<file path="src/rtl/audio_pkg.sv">
// Shared types and constants for the audio block's sound-side logic.
package audio_pkg;

  localparam int NUM_CH = 4;

  typedef logic [2:0] step_t;

  // Bit s set means the tick fires when step s completes.
  localparam logic [7:0] LEN_STEP_MASK   = 8'b0101_0101;
  localparam logic [7:0] SWEEP_STEP_MASK = 8'b0100_0100;
  localparam logic [7:0] ENV_STEP_MASK   = 8'b1000_0000;

  localparam logic [2:0] NR52_UNUSED = 3'b111;

endpackage

</file>
<file path="src/rtl/frame_prescaler.sv">
// Free-running divide-by-PRESCALE counter with enable and synchronous clear.
// tc is high during the cycle the count holds PRESCALE-1 while enabled.
module frame_prescaler #(
  parameter int PRESCALE = 32768,
  localparam int PS_W = $clog2(PRESCALE)
) (
  input  logic clock,
  input  logic rst_n,
  input  logic en,
  input  logic clr,
  output logic tc
);

  localparam logic [PS_W-1:0] LAST = PS_W'(PRESCALE - 1);

  logic [PS_W-1:0] count;

  assign tc = en && (count == LAST);

  always_ff @(posedge clock) begin
    if (!rst_n) begin
      count <= '0;
    end else if (clr) begin
      count <= '0;
    end else if (en) begin
      count <= (count == LAST) ? '0 : count + PS_W'(1);
    end
  end

endmodule

</file>
<file path="src/rtl/frame_sequencer.sv">
// 512 Hz frame sequencer: step counter, length/sweep/envelope strobes and NR52 status.
// Optional FRAME_SEQ_TEST_STEP_EN adds a test_step input that forces an immediate frame step.
module frame_sequencer
  import audio_pkg::*;
#(
  parameter int PRESCALE = 32768
) (
  input  logic              clock,
  input  logic              rst_n,
  input  logic              master_en,
  input  logic [NUM_CH-1:0] trigger,
  input  logic [NUM_CH-1:0] length_expire,
  input  logic [NUM_CH-1:0] dac_off,
`ifdef FRAME_SEQ_TEST_STEP_EN
  input  logic              test_step,
`endif
  output logic              length_tick,
  output logic              sweep_tick,
  output logic              envelope_tick,
  output step_t             step,
  output logic [NUM_CH-1:0] ch_active,
  output logic [7:0]        nr52_rd
);

  logic master_q;
  logic step_req;
  logic ps_tc;
  logic frame_step;
  logic [NUM_CH-1:0] ch_next;

`ifdef FRAME_SEQ_TEST_STEP_EN
  assign step_req = test_step;
`else
  assign step_req = 1'b0;
`endif

  // A forced step clears the prescaler, so a coincident terminal count yields one step only.
  frame_prescaler #(.PRESCALE(PRESCALE)) u_prescaler (
    .clock (clock),
    .rst_n (rst_n),
    .en    (master_en),
    .clr   (~master_en | step_req),
    .tc    (ps_tc)
  );

  assign frame_step = master_en & (ps_tc | step_req);

  always_ff @(posedge clock) begin
    if (!rst_n) begin
      master_q      <= 1'b0;
      step          <= '0;
      length_tick   <= 1'b0;
      sweep_tick    <= 1'b0;
      envelope_tick <= 1'b0;
    end else begin
      master_q      <= master_en;
      length_tick   <= 1'b0;
      sweep_tick    <= 1'b0;
      envelope_tick <= 1'b0;
      if (!master_en) begin
        step <= '0;
      end else if (frame_step) begin
        step          <= step_t'(step + 3'd1);
        length_tick   <= LEN_STEP_MASK[step];
        sweep_tick    <= SWEEP_STEP_MASK[step];
        envelope_tick <= ENV_STEP_MASK[step];
      end else if (!master_q) begin
        step <= '0;
      end
    end
  end

  // Per-channel priority: power off, trigger, DAC off, length expiry, hold.
  always_comb begin
    ch_next = ch_active;
    for (int i = 0; i < NUM_CH; i++) begin
      if (!master_en) begin
        ch_next[i] = 1'b0;
      end else if (trigger[i] && !dac_off[i]) begin
        ch_next[i] = 1'b1;
      end else if (dac_off[i] || length_expire[i]) begin
        ch_next[i] = 1'b0;
      end
    end
  end

  always_ff @(posedge clock) begin
    if (!rst_n) begin
      ch_active <= '0;
    end else begin
      ch_active <= ch_next;
    end
  end

  assign nr52_rd = {master_en, NR52_UNUSED, ch_active};

endmodule

</file>
<file path="config.mk">
export PLATFORM = ihp-sg13g2
export DESIGN_NAME = frame_sequencer
export DESIGN_NICKNAME = d
export VERILOG_FILES = /design/src/rtl/audio_pkg.sv /design/src/rtl/frame_prescaler.sv /design/src/rtl/frame_sequencer.sv
export SDC_FILE = /design/constraint.sdc
export NUM_CORES = 1
export LEC_CHECK = 0
export BUFFER_PORTS_ARGS = -buffer_cell sg13g2_buf_4
export CORE_ASPECT_RATIO = 0.7
export CORE_UTILIZATION = 40
export CTS_CLUSTER_DIAMETER = 60
export DETAILED_ROUTE_END_ITERATION = 10
export PLACE_DENSITY = 0.66
export SLEW_MARGIN = 20
export SYNTH_ARGS = -nofsm -noshare
export SYNTH_HDL_FRONTEND = slang
export SYNTH_SLANG_ARGS = --single-unit
</file>
<file path="constraint.sdc">
create_clock -name clock -period 1 [get_ports clock]
set_input_delay 0.15 -clock clock [delete_from_list [all_inputs] [get_ports clock]]
set_output_delay 0.15 -clock clock [all_outputs]
set_load 0.1 [all_outputs]
</file>
Word-level counts from Yosys, hierarchy flattened. Memory sizes are Yosys's and may differ from the RTL's. A register that Yosys moved wholly into a read port is not among the register bits. Index checks and enable logic that the tools add are counted.

Memory bits (read-only): 24. Bits of input ports: 15. Register bits: 23. Memories kept: 3. Output and inout port bits: 18. Word-level logic and storage cells: 49.

$add $sub $neg: 2. Muxes and demuxes: 10. Equality and inequality tests: 2. Reductions and logical operators: 23. Bitwise logic cells: 2.

Memory list: (name not given) (words 8, width 1, read ports 1, clocked after Yosys merged registers in 1, wr ports 0, RTL line frame_sequencer.sv:66) `envelope_tick <= ENV_STEP_MASK[step];`; (name not given) (words 8, width 1, read ports 1, clocked after Yosys merged registers in 1, wr ports 0, RTL line frame_sequencer.sv:65) `sweep_tick <= SWEEP_STEP_MASK[step];`; (name not given) (words 8, width 1, read ports 1, clocked after Yosys merged registers in 1, wr ports 0, RTL line frame_sequencer.sv:64) `length_tick <= LEN_STEP_MASK[step];`.

Operator list (number): $add A15 B1 Y15 const B (1); $eq A15 B15 Y1 const B (1); $mux W1 (8); $reduce_bool A2 Y1 (4); $logic_not A1 Y1 (7); $mux W3 (2); $logic_and A1 B1 Y1 (5); $logic_or A1 B1 Y1 (4); $add A3 B1 Y3 const B (1); $reduce_and A3 Y1 (1); $ne A2 B1 Y1 const B (1); $reduce_and A2 Y1 (1); $reduce_or A2 Y1 (1); $and A1 B1 Y1 (1); $not A1 Y1 (1).

Logic depth before layout (Yosys ltp). Gate-level depths: netlist of the first run.

Depth after elaboration: 5. Depth in mapped cells: 6. Gate-level depth less buffers: 4.

Hierarchy. From an unflattened synthesis of the first run, not the netlist that was laid out.

Cells, all modules: 140. Area, all modules: 2369.6 µm².

By module, submodules not included: frame_prescaler (sequential area each 734.8 µm², cells each 87, area each 1478.7 µm², instances 1); frame_sequencer (sequential area each 538.9 µm², cells each 53, area each 890.9 µm², instances 1).

Worst setup path after synthesis of the first run. OpenSTA, ideal clock, no wires.

Path kind: register to register. From: reg u_prescaler.count[0]. To: reg u_prescaler.count[1]. Library setup time: 0.130 ns. Cell stages (with the launch flop): 6. Clock period less this slack: 1.068 ns. Slack: -0.068 ns. Buffers on the path: 1. Required time: 0.870 ns. Arrival time: 0.938 ns. Path through: dfrbpq_1 > and4_1 > buf_8 > nand3_1 > o21ai_1 > nor2_1.

Cells in the longest elaborated chain, start to end: 2. Elaborated cells between the ends (all ways): 3. Classes of those cells: 1 x add/sub; 1 x eq/ne; 1 x reduce/logical.

Ends and longest elaborated chain: start, declared (RTL line frame_prescaler.sv:16) `logic [PS_W-1:0] count;`; start signal, assigned (RTL line frame_prescaler.sv:26) `count <= (count == LAST) ? '0 : count + PS_W'(1);`; parallel branches: the longest is 2 deep, another holds $add A15 B1 Y15.

Parallel ways; which one is timed is not known. A chain may end at the register's enable or synchronous reset.

Final worst setup path of the first run.
From: reg u_prescaler.count[9]. To: reg u_prescaler.count[8].

Cells in the longest elaborated chain, start to end: 2.

Ends and longest elaborated chain (RTL line): $eq A15 B15 Y1 (frame_prescaler.sv:26); $reduce_or A2 Y1 (no line).

Every way passes these cells.

==> out/results.txt, run 1 <==
leading cell type in the layout, fill and taps excluded: sg13g2_buf_4
critical path endpoint category: register
VDD IR max: 2.48 mV
pwr/cell area: 612 nW/µm²
FP Rows: 16
clock net sink count: 26
synthesis-stage register bit count: 26
maximum number of pins on one net before global-route repair: 9
Horiz. Die Dim: 125 µm
maximum fanout encountered on the critical timing path: 7
Routed Metal2 length: 2810 µm
kind of start point of the critical path: register
first-pass iteration count of the detailed router: 4
number of instances in the placed design: 199
count of final setup violators: 14
failing checks: setup timing
wire length on Metal4: 116 µm
count of synthesis-stage warnings from yosys: 1
number of max-fanout violations in the final report: 0
share of the yosys chip area belonging to registers: 56.7%
simple-gate area share of the yosys netlist: 22.4%
top cell type's share of synthesized area: 56.7%
synth top area cells: sg13g2_dfrbpq_1 57%, sg13g2_xor2_1 4.5%, sg13g2_a21oi_1 4.4%, sg13g2_nor2_1 3.9%, sg13g2_nand4_1 3.4%
unrepaired setup endpoints after global routing: true
clk slew on worst S/H paths: 0.05 ns
CTS buffer count: 5
remaining global-route overflow: 0
Via-to-Cell Ratio: 4.94
placed wire-length estimate after detailed placement: 3420 µm
placeable core area: 5400 µm²
Max Freq: 964 MHz
cell at the root of the clock tree: sg13g2_buf_4
CTS Hold Buffers Added: 0
Post-Layout Inst Area: 3240 µm²
wire length of the first global-routing pass: 7030 µm
post-route worst setup slack: -0.0368 ns
outcome: finished with violations
Wirelength per Cell: 20.1 µm
number of buffers added on ports: 29
final instance count without filler cells: 223
most frequent cells in the layout: 36 x sg13g2_buf_4, 32 x sg13g2_buf_1, 29 x sg13g2_tiehi, 17 x sg13g2_dfrbpq_1, 12 x sg13g2_nor2_1
required time of the worst setup path: 1.08 ns
average instance area after synthesis: 17.4 µm²
antenna violations before repair: 0
tapcells inserted: 0
vias in the first global route: 1137
synthesis-to-layout area growth: 44.3%
sequential cell area: 1290 µm²
final worst path period share: 104%
DRC violations left: 0
RD Place Congestion: 0.448
# IOs: 33
post-synthesis compound-gate area fraction: 7.67%
source-to-sink clock delay at the later pin of the worst-skew pair: 0.19 ns
post-detailed-routing wire length: 4490 µm
clock tree from TritonCTS: done
floorplan die area: 12200 µm²
number of buffers on the longest clock path: 2
synthesized instance count: 129
starting utilization of the core area: 41.6%
Mapped Area: 2250 µm²
post-synthesis cell type count: 22
type of the tightest min-delay check: in2reg
Total GRT Usage: 5.26%
Slew Limit Headroom: 92.9%
hold slack: 0.0826 ns
n_diodes: 0
Worst Skew: 0.00340 ns
number of hold violations in the final report: 0
library cell with the largest summed area after synthesis: sg13g2_dfrbpq_1
arrival time at the worst endpoint: 1.12 ns
share of cell area taken by muxes after synthesis: 0%
DR WL Metal3: 1570 µm
Setup Crit Path Kind: reg2reg
count of filler cells inserted in the layout: 298
number of vias after detailed routing: 1101
die height: 97.7 µm
Cell Area, Placed: 2970 µm²
post-layout min period: 1.04 ns
depth of the CTS H-tree: 2
number of max-slew violations in the final report: 0
actual transition at the worst max-transition pin: 0.178 ns
Starting DRT DRC Count: 77
pre-CTS WS: -0.0568 ns
fraction of layout instances using a drive strength above 1: 26.5%
dominant combinational cell family by area after synthesis: simple AND/OR/NAND/NOR gates
leakage power summed over all cells: 0.151 µW
number of nets in the layout: 237
antenna-violating nets left: 0
xor and xnor fraction of the mapped netlist area: 6.46%
Max Cap Viol: 0
Multi-input gate area: 862 µm²
## metrics by stage
step	setup TNS [ns]	total power [µW]	util (%)
after floorplan	-0.134	1530	-
after global placement	-0.0319	1570	55.0
after detailed placement	-0.181	1570	55.0
after CTS	-0.0732	2000	58.8
after global routing	-1.85	2050	60.0
final	-0.379	1980	60.0
## kinds of logic (layout without fill, tap and decap cells)
group	after synthesis	in the layout
other cells	1	29
buf+inv	20	86
flops	26	26
simple gates	53	53
compound gates	19	19
xor+xnor	10	10
## per-layer routing
metal,share of wire (%),vias to the layer above,global-route usage (%)
Metal4,2.6,0,0.0405
Metal5,0,-,0
Metal2,63,460,15.1
Metal3,35,30,7.13
Metal1,-,611,-
## cell usage after synthesis (all sizes together)
master	n
nor2b	2
and2	5
nor2	12
nand4	7
nand2	5
and4	2
tiehi	1
nand3	6
o21ai	8
xnor2	3
nor4	2
or3	5
a21oi	11
inv	9
dfrbpq	26
nor3	5
buf	11
or4	1
or2	1
xor2	7
## power breakdown
group / internal [µW] / switching, µW / total [µW]
registers: 1410 / 4.64 / 1420
logic: 45.3 / 94.7 / 140
clock network: 202 / 220 / 422
## layout make-up
class                      count  area share [%]
inverter                       9            1.51
multi-input combinational     82            26.6
clock buffer                   6            2.46
timing repair buffer          69            22.8
clock inverter                 2           0.336
sequential                    26            39.8
tie                           29            6.49
## critical path: stages (launching register included)
cell and delay [ns]:
sg13g2_dfrbpq_2 0.20, sg13g2_nand4_1 0.17, sg13g2_buf_2 0.13, sg13g2_or2_1 0.13
sg13g2_o21ai_1 0.12, sg13g2_buf_4 0.15, sg13g2_nor2_1 0.04
## timing repair
item	in CTS	in global routing
gates resized for setup	9	7
pin swaps	13	10
setup endpoints to repair	15	21
setup buffers	11	6
## flip-flops by register name (all words and copies together) (netlist names)
| name | count |
|---|---|
| sweep_tick | 1 |
| ch_active | 4 |
| step | 3 |
| u_prescaler.count | 15 |
| length_tick | 1 |
| master_q | 1 |
| envelope_tick | 1 |
## worst paths after layout
check	depth (start not counted)	end	slack, ns	from
worst max-delay path	6	u_prescaler.count[8]$_SDFF_PP0_	-0.04	u_prescaler.count[9]$_SDFF_PP0_
worst min-delay path	2	ch_active[2]$_SDFFE_PN0P_	0.08	dac_off[2]
worst max register to register	6	u_prescaler.count[8]$_SDFF_PP0_	-0.04	u_prescaler.count[9]$_SDFF_PP0_
worst min register to register	1	length_tick$_SDFF_PN0_	0.31	step[0]$_SDFFE_PN0P_
Power figures use the tool's default switching activity.
==> inputs of run 2 (changes only) <==
CORE_ASPECT_RATIO = unset   (was 0.7)
CORE_UTILIZATION = 48   (was 40)
PLACE_DENSITY = 0.89   (was 0.66)
==> run 2 against run 1 <==
The flow still finishes with violations (setup timing); maximum frequency shrank 3.1%; sequential cell count is the same; critical path depth shrank 1; global-route usage grew 1.1 points; register-to-register slack lost 0.03 ns; sequential power is essentially flat; combinational power grew 4%; utilization grew 13 points; largest cell class unchanged; highest routed layer unchanged.
==> out/results.txt, run 2 (synthesis results as in run 1) <==
outcome: finished with violations
failing checks: setup timing
antenna violations before repair: 0
placed wire-length estimate after detailed placement: 3500 µm
clk slew on worst S/H paths: 0.08 ns
maximum number of pins on one net before global-route repair: 9
switching power of the nets: 329 µW
power share of the clock group: 18.1%
source-to-sink clock delay at the later pin of the worst-skew pair: 0.22 ns
hold slack: 0.0430 ns
clock net sink count: 26
Power Internal: 1570 µW
maximum fanout encountered on the critical timing path: 3
register-to-register path setup slack: -0.07 ns
type of the tightest min-delay check: in2reg
actual transition at the worst max-transition pin: 0.203 ns
RD Place Congestion: 0.472
largest stage delay on the critical path: 0.31 ns
registers with the highest flip-flop counts: u_prescaler.count: 15 flops, ch_active: 4 flops, step: 3 flops
Max Cap Viol: 0
number of hold violations in the final report: 0
Total GRT Usage: 6.34%
DRC violations left: 0
vias in the first global route: 1063
placeable core area: 4350 µm²
post-route worst setup slack: -0.0699 ns
number of max-slew violations in the final report: 0
switching part of the total power: 17.4%
arrival time at the worst endpoint: 1.17 ns
register with the most flip-flops: u_prescaler.count
critical path endpoint category: register
unrepaired setup endpoints after global routing: true
first-pass iteration count of the detailed router: 4
number of max-fanout violations in the final report: 0
count of final setup violators: 14
Worst Skew: 0.0106 ns
post-layout min period: 1.07 ns
cell with the largest stage delay on the worst path: sg13g2_or4_1
kind of start point of the critical path: register
number of buffers on the longest clock path: 2
summed negative setup slack over all endpoints: -0.408 ns
final worst path period share: 107%
synthesis-to-layout area growth: 41.9%
Setup Crit Path Kind: reg2reg
leading cell type in the layout, fill and taps excluded: sg13g2_buf_4
cell chain of the critical path: nand4_1 -> or4_1 -> buf_2 -> nand3_1 -> a21oi_1
Via-to-Cell Ratio: 5.22
die height: 103 µm
CTS buffer count: 5
number of buffers added on ports: 29
clock tree from TritonCTS: done
Slew Limit Headroom: 91.9%
floorplan die area: 10700 µm²
Horiz. Die Dim: 103 µm
tapcells inserted: 0
Combinational Power Share: 7.6%
number of nets in the layout: 232
# IOs: 33
required time of the worst setup path: 1.10 ns
Starting DRT DRC Count: 94
wire length of the first global-routing pass: 7070 µm
fraction of layout instances using a drive strength above 1: 30.3%
n_diodes: 0
remaining global-route overflow: 0
antenna-violating nets left: 0
most frequent cells in the layout: 30 x sg13g2_buf_4, 29 x sg13g2_tiehi, 26 x sg13g2_buf_1, 14 x sg13g2_dfrbpq_1, 14 x sg13g2_buf_2
max FFs per register: 15
pwr/cell area: 595 nW/µm²
FP Rows: 17
Wirelength per Cell: 22.1 µm
cell at the root of the clock tree: sg13g2_buf_2
post-detailed-routing wire length: 4820 µm
number of vias after detailed routing: 1139
Max Freq: 935 MHz
leakage power summed over all cells: 0.0927 µW
starting utilization of the core area: 51.6%
portion of total power attributed to sequential cells: 74.3%
VDD IR max: 4.70 mV
depth of the CTS H-tree: 2
## run 2: cell count changes in the layout (fill, tap and decap cells not counted)
cell | before | now
sg13g2_buf_2 | 7 | 14
sg13g2_and4_1 | 1 | 2
sg13g2_nor4_2 | 2 | 1
sg13g2_a21oi_2 | 2 | 4
sg13g2_buf_1 | 32 | 26
sg13g2_nor4_1 | 0 | 1
sg13g2_and4_2 | 1 | 0
sg13g2_buf_4 | 36 | 30
sg13g2_dfrbpq_2 | 9 | 12
sg13g2_nor2_1 | 12 | 9
sg13g2_nor2_2 | 0 | 3
sg13g2_a21oi_1 | 9 | 7
sg13g2_dfrbpq_1 | 17 | 14
## run 2: cell type report
| class | count | area (µm²) |
|---|---|---|
| clock buffers | 6 | 52.6 |
| clock inverters | 2 | 10.9 |
| fillers | 199 | 1160 |
| inverters | 9 | 49.0 |
| multi-input cells | 82 | 871 |
| flip-flops and latches | 26 | 1300 |
| tie cells | 29 | 210 |
| repair buffers | 64 | 699 |
## run 2: per-layer routing
metal | global-route usage [%] | wire, µm
Metal2 | 20.1 | 2990
Metal3 | 7.10 | 1640
Metal4 | 0 | 190
Metal5 | 0 | 0
## run 2: critical path: cells and delay by family (launching register included)
family          cells  cell delay (ns)
buf+inv             1             0.11
compound gates      1             0.07
simple gates        3             0.54
flops               1             0.23
## run 2: through the flow
step / utilization (%) / std cells / total power [µW] / setup slack, ns / instance area, µm²
6_report: 73.3 / 218 / 1900 / -0.0699 / 3190
4_1_cts: 71.3 / 212 / 1890 / -0.0156 / 3100
5_1_grt: 73.3 / 218 / 1960 / -0.124 / 3190
3_5_place_dp: 67.5 / 195 / 1570 / -0.0383 / 2940
3_3_place_gp: 67.5 / 195 / 1570 / 0.0311 / 2940
2_1_floorplan: - / 157 / 1530 / -0.0191 / 2470
## run 2: worst paths after layout
path,to,cells after the start,startpoint
hold / removal,ch_active[2]$_SDFFE_PN0P_,2,dac_off[2]
setup / recovery,step[1]$_SDFFE_PN0P_,5,u_prescaler.count[6]$_SDFF_PP0_
hold reg to reg,sweep_tick$_SDFF_PN0_,1,step[1]$_SDFFE_PN0P_
setup reg to reg,step[1]$_SDFFE_PN0P_,5,u_prescaler.count[6]$_SDFF_PP0_
## run 2: what timing repair did
item                                    in CTS  in global routing
setup buffers                                9                  6
endpoints found under the setup margin      15                 20
pin swaps                                    9                 10
resized for setup                           10                 12
hold buffers                                 0                  0
## run 2: power groups by stage
stage	Combinational, µW	Sequential [µW]	Clock, µW
floorplan	73.0	1450	0
global placement	132	1440	0
detailed placement	136	1440	0
CTS	137	1410	347
global route	153	1400	401
finish	145	1410	343
==> inputs of run 3 (changes only) <==
ABC_AREA = 1   (was unset)
CORE_UTILIZATION = 47   (was 48)
CTS_BUF_LIST = sg13g2_buf_16   (was unset)
==> run 3 against run 2 <==
The flow still finishes with violations (setup timing); final cell count is 5.0% higher; sequential share of layout area decreased by 3.4 points; die area is 3.6% lower; clock-buffer cell count is 1 lower; critical path depth up 11; routed wire length up 17%; clock power rose to 3.0 times the previous value; cell area is 7.7% higher; first-iteration DRC count shrank 5.3%; maximum frequency down 31%; synthesized area shrank 7.4%; critical path type unchanged; largest cell class unchanged; largest power group unchanged.
==> out/results.txt, run 3 <==
FP Rows: 17
Cell Area, Placed: 2910 µm²
tapcells inserted: 0
required time of the worst setup path: 1.01 ns
leading cell type in the layout, fill and taps excluded: sg13g2_buf_1
clock tree from TritonCTS: done
library cell with the largest summed area after synthesis: sg13g2_dfrbpq_1
unrepaired setup endpoints after global routing: true
Setup Crit Path Kind: reg2reg
first-pass iteration count of the detailed router: 4
registers with the highest flip-flop counts: u_prescaler.count: 15 flops, ch_active: 4 flops, step: 3 flops
commonest cells in the synthesized netlist: 26 x sg13g2_dfrbpq_1, 21 x sg13g2_inv_1, 19 x sg13g2_nor2_1
summed negative setup slack over all endpoints: -10.69 ns
number of vias after detailed routing: 1209
post-synthesis cell type count: 17
type of the tightest min-delay check: in2reg
most common flop cell mapped by yosys: sg13g2_dfrbpq_1
Routed Metal2 length: 3300 µm
worst r2r src: u_prescaler.count[3]$_SDFF_PP0_
VDD IR max: 8.93 mV
placed wire-length estimate after detailed placement: 3360 µm
antenna-violating nets left: 0
post-detailed-routing wire length: 5620 µm
RD Place Congestion: 0.481
Starting DRT DRC Count: 89
post-layout min period: 1.55 ns
cell chain of the critical path: inv_1 -> nor3_2 -> buf_1 -> buf_1 -> buf_1 -> buf_1 -> buf_1 -> buf_1 -> buf_1 -> buf_1 -> nand2_1 -> inv_2 -> nand2_1 -> inv_1 -> nor2_1 -> nor3_2
Horiz. Die Dim: 102 µm
Via-to-Cell Ratio: 5.28
maximum number of pins on one net before global-route repair: 9
actual transition at the worst max-transition pin: 0.170 ns
cell at the root of the clock tree: sg13g2_buf_16
count of final setup violators: 21
clk slew on worst S/H paths: 0.02 ns
maximum fanout encountered on the critical timing path: 3
Max Cap Viol: 0
max FFs per register: 15
number of instances in the placed design: 199
source-to-sink clock delay at the later pin of the worst-skew pair: 0.13 ns
DR WL Metal3: 1830 µm
synthesis-to-layout area growth: 65.0%
die height: 102 µm
Slew Limit Headroom: 93.2%
clock net sink count: 26
outcome: finished with violations
most frequent cells in the layout: 43 x sg13g2_buf_1, 30 x sg13g2_buf_4, 29 x sg13g2_tiehi, 24 x sg13g2_dfrbpq_1, 19 x sg13g2_inv_1
Worst Hold End: ch_active[2]$_SDFFE_PN0P_
Post-Layout Inst Area: 3430 µm²
failing checks: setup timing
number of max-fanout violations in the final report: 0
average instance area after synthesis: 16.5 µm²
Hold Startpoint: dac_off[2]
number of buffers on the longest clock path: 2
wire length on Metal4: 498 µm
n_diodes: 0
number of max-slew violations in the final report: 0
floorplan die area: 10300 µm²
critical path endpoint category: register
count of filler cells inserted in the layout: 134
Total GRT Usage: 6.93%
number of nets in the layout: 244
CTS Hold Buffers Added: 0
cell with the largest stage delay on the worst path: sg13g2_dfrbpq_1
register-to-register path setup slack: -0.55 ns
Worst Skew: 0.000993 ns
vias in the first global route: 1074
fraction of layout instances using a drive strength above 1: 31.9%
Crit path top cell by count: sg13g2_buf_1
Critical R2R Capture: u_prescaler.count[6]$_SDFF_PP0_
Multi-input gate area: 758 µm²
number of hold violations in the final report: 0
remaining global-route overflow: 0
number of cells traversed by the worst register-to-register path: 16
synth top area cells: sg13g2_dfrbpq_1 61%, sg13g2_nor3_1 7.4%, sg13g2_nor2_1 6.6%, sg13g2_inv_1 5.5%, sg13g2_nand2_1 3.5%
dominant cell by count in the synthesized netlist: sg13g2_dfrbpq_1
top cell type's share of synthesized area: 61.2%
leakage power summed over all cells: 0.0853 µW
hold slack: 0.145 ns
count of synthesis-stage warnings from yosys: 1
Max Freq: 644 MHz
final worst path period share: 155%
Wirelength per Cell: 24.6 µm
placeable core area: 4260 µm²
arrival time at the worst endpoint: 1.56 ns
# IOs: 33
starting utilization of the core area: 48.9%
pwr/cell area: 763 nW/µm²
DRC violations left: 0
final instance count without filler cells: 229
synthesized instance count: 126
kind of start point of the critical path: register
antenna violations before repair: 0
synthesis-stage register bit count: 26
power consumption: 2620 µW
post-route worst setup slack: -0.552 ns
Hold Path Depth: 2
number of buffers added on ports: 29
register with the most flip-flops: u_prescaler.count
sequential cell area: 1280 µm²
largest stage delay on the critical path: 0.19 ns
CTS buffer count: 5
wire length of the first global-routing pass: 7650 µm
share of the yosys chip area belonging to registers: 61.2%
depth of the CTS H-tree: 2
Mapped Area: 2080 µm²
run 3: cell count changes in the layout (fill, tap and decap cells not counted), moves of 6 or more:
cell             delta
sg13g2_buf_1       +17
sg13g2_nor3_2      +15
sg13g2_nor2_1       +6
sg13g2_dfrbpq_1    +10
sg13g2_buf_2       -13
sg13g2_o21ai_1      -8
sg13g2_dfrbpq_2    -10
sg13g2_inv_1        +8
sg13g2_xor2_1       -6
run 3: area by class of cell:
class | instances | area share, %
sequential | 26 | 37.2
inverter | 21 | 3.54
timing repair buffer | 77 | 24.1
clock inverter | 2 | 0.317
multi-input combinational | 69 | 22.1
tie | 29 | 6.13
clock buffer | 5 | 6.61
run 3: power breakdown:
group / internal, µW / switching, µW
sequential: 1420 / 5.43
clock: 734 / 304
combinational: 50.0 / 104
total: 2210 / 414
run 3: metrics by stage:
stage          util (%)  worst slack [ns]
3_5_place_dp       68.5            -0.412
5_1_grt            80.6            -0.670
2_1_floorplan         -            -0.522
3_3_place_gp       68.5            -0.330
6_report           80.6            -0.552
4_1_cts            76.5            -0.422
run 3: per-layer routing:
metal	vias up	track usage (%)	share of wire [%]
Metal3	71	7.43	32
Metal5	-	0	0
Metal1	596	-	-
Metal2	542	22.1	59
Metal4	0	0.423	8.9
run 3: worst max-delay path by stage:
stage / from / to / depth (start not counted)
global route: u_prescaler.count[2]$_SDFF_PP0_ / u_prescaler.count[6]$_SDFF_PP0_ / 16
floorplan: u_prescaler.count[0]$_SDFF_PP0_ / step[0]$_SDFFE_PN0P_ / 10
detailed placement: u_prescaler.count[0]$_SDFF_PP0_ / sweep_tick$_SDFF_PN0_ / 10
finish: u_prescaler.count[3]$_SDFF_PP0_ / u_prescaler.count[6]$_SDFF_PP0_ / 16
CTS: u_prescaler.count[0]$_SDFF_PP0_ / sweep_tick$_SDFF_PN0_ / 10
global placement: u_prescaler.count[0]$_SDFF_PP0_ / sweep_tick$_SDFF_PN0_ / 10
run 3: critical path, delay by kind of cell, from the launching register on:
kind | cells | cell delay (ns)
buffers and inverters | 11 | 0.77
DFF | 1 | 0.19
and+or+nand+nor | 5 | 0.47
run 3: cells by family (layout without fill, tap and decap cells):
family / Yosys count / after routing / share of synthesized area [%]
simple gates: 60 / 60 / 25.4
buf+inv: 30 / 105 / 8.63
flops: 26 / 26 / 61.2
compound gates: 7 / 7 / 3.05
xor+xnor: 2 / 2 / 1.39
other cells: 1 / 29 / 0.349
run 3: what timing repair did:
action / CTS / global route
gates resized for setup: 14 / 10
setup endpoints to repair: 21 / 21
pin swaps: 3 / 4
setup buffers: 4 / 22
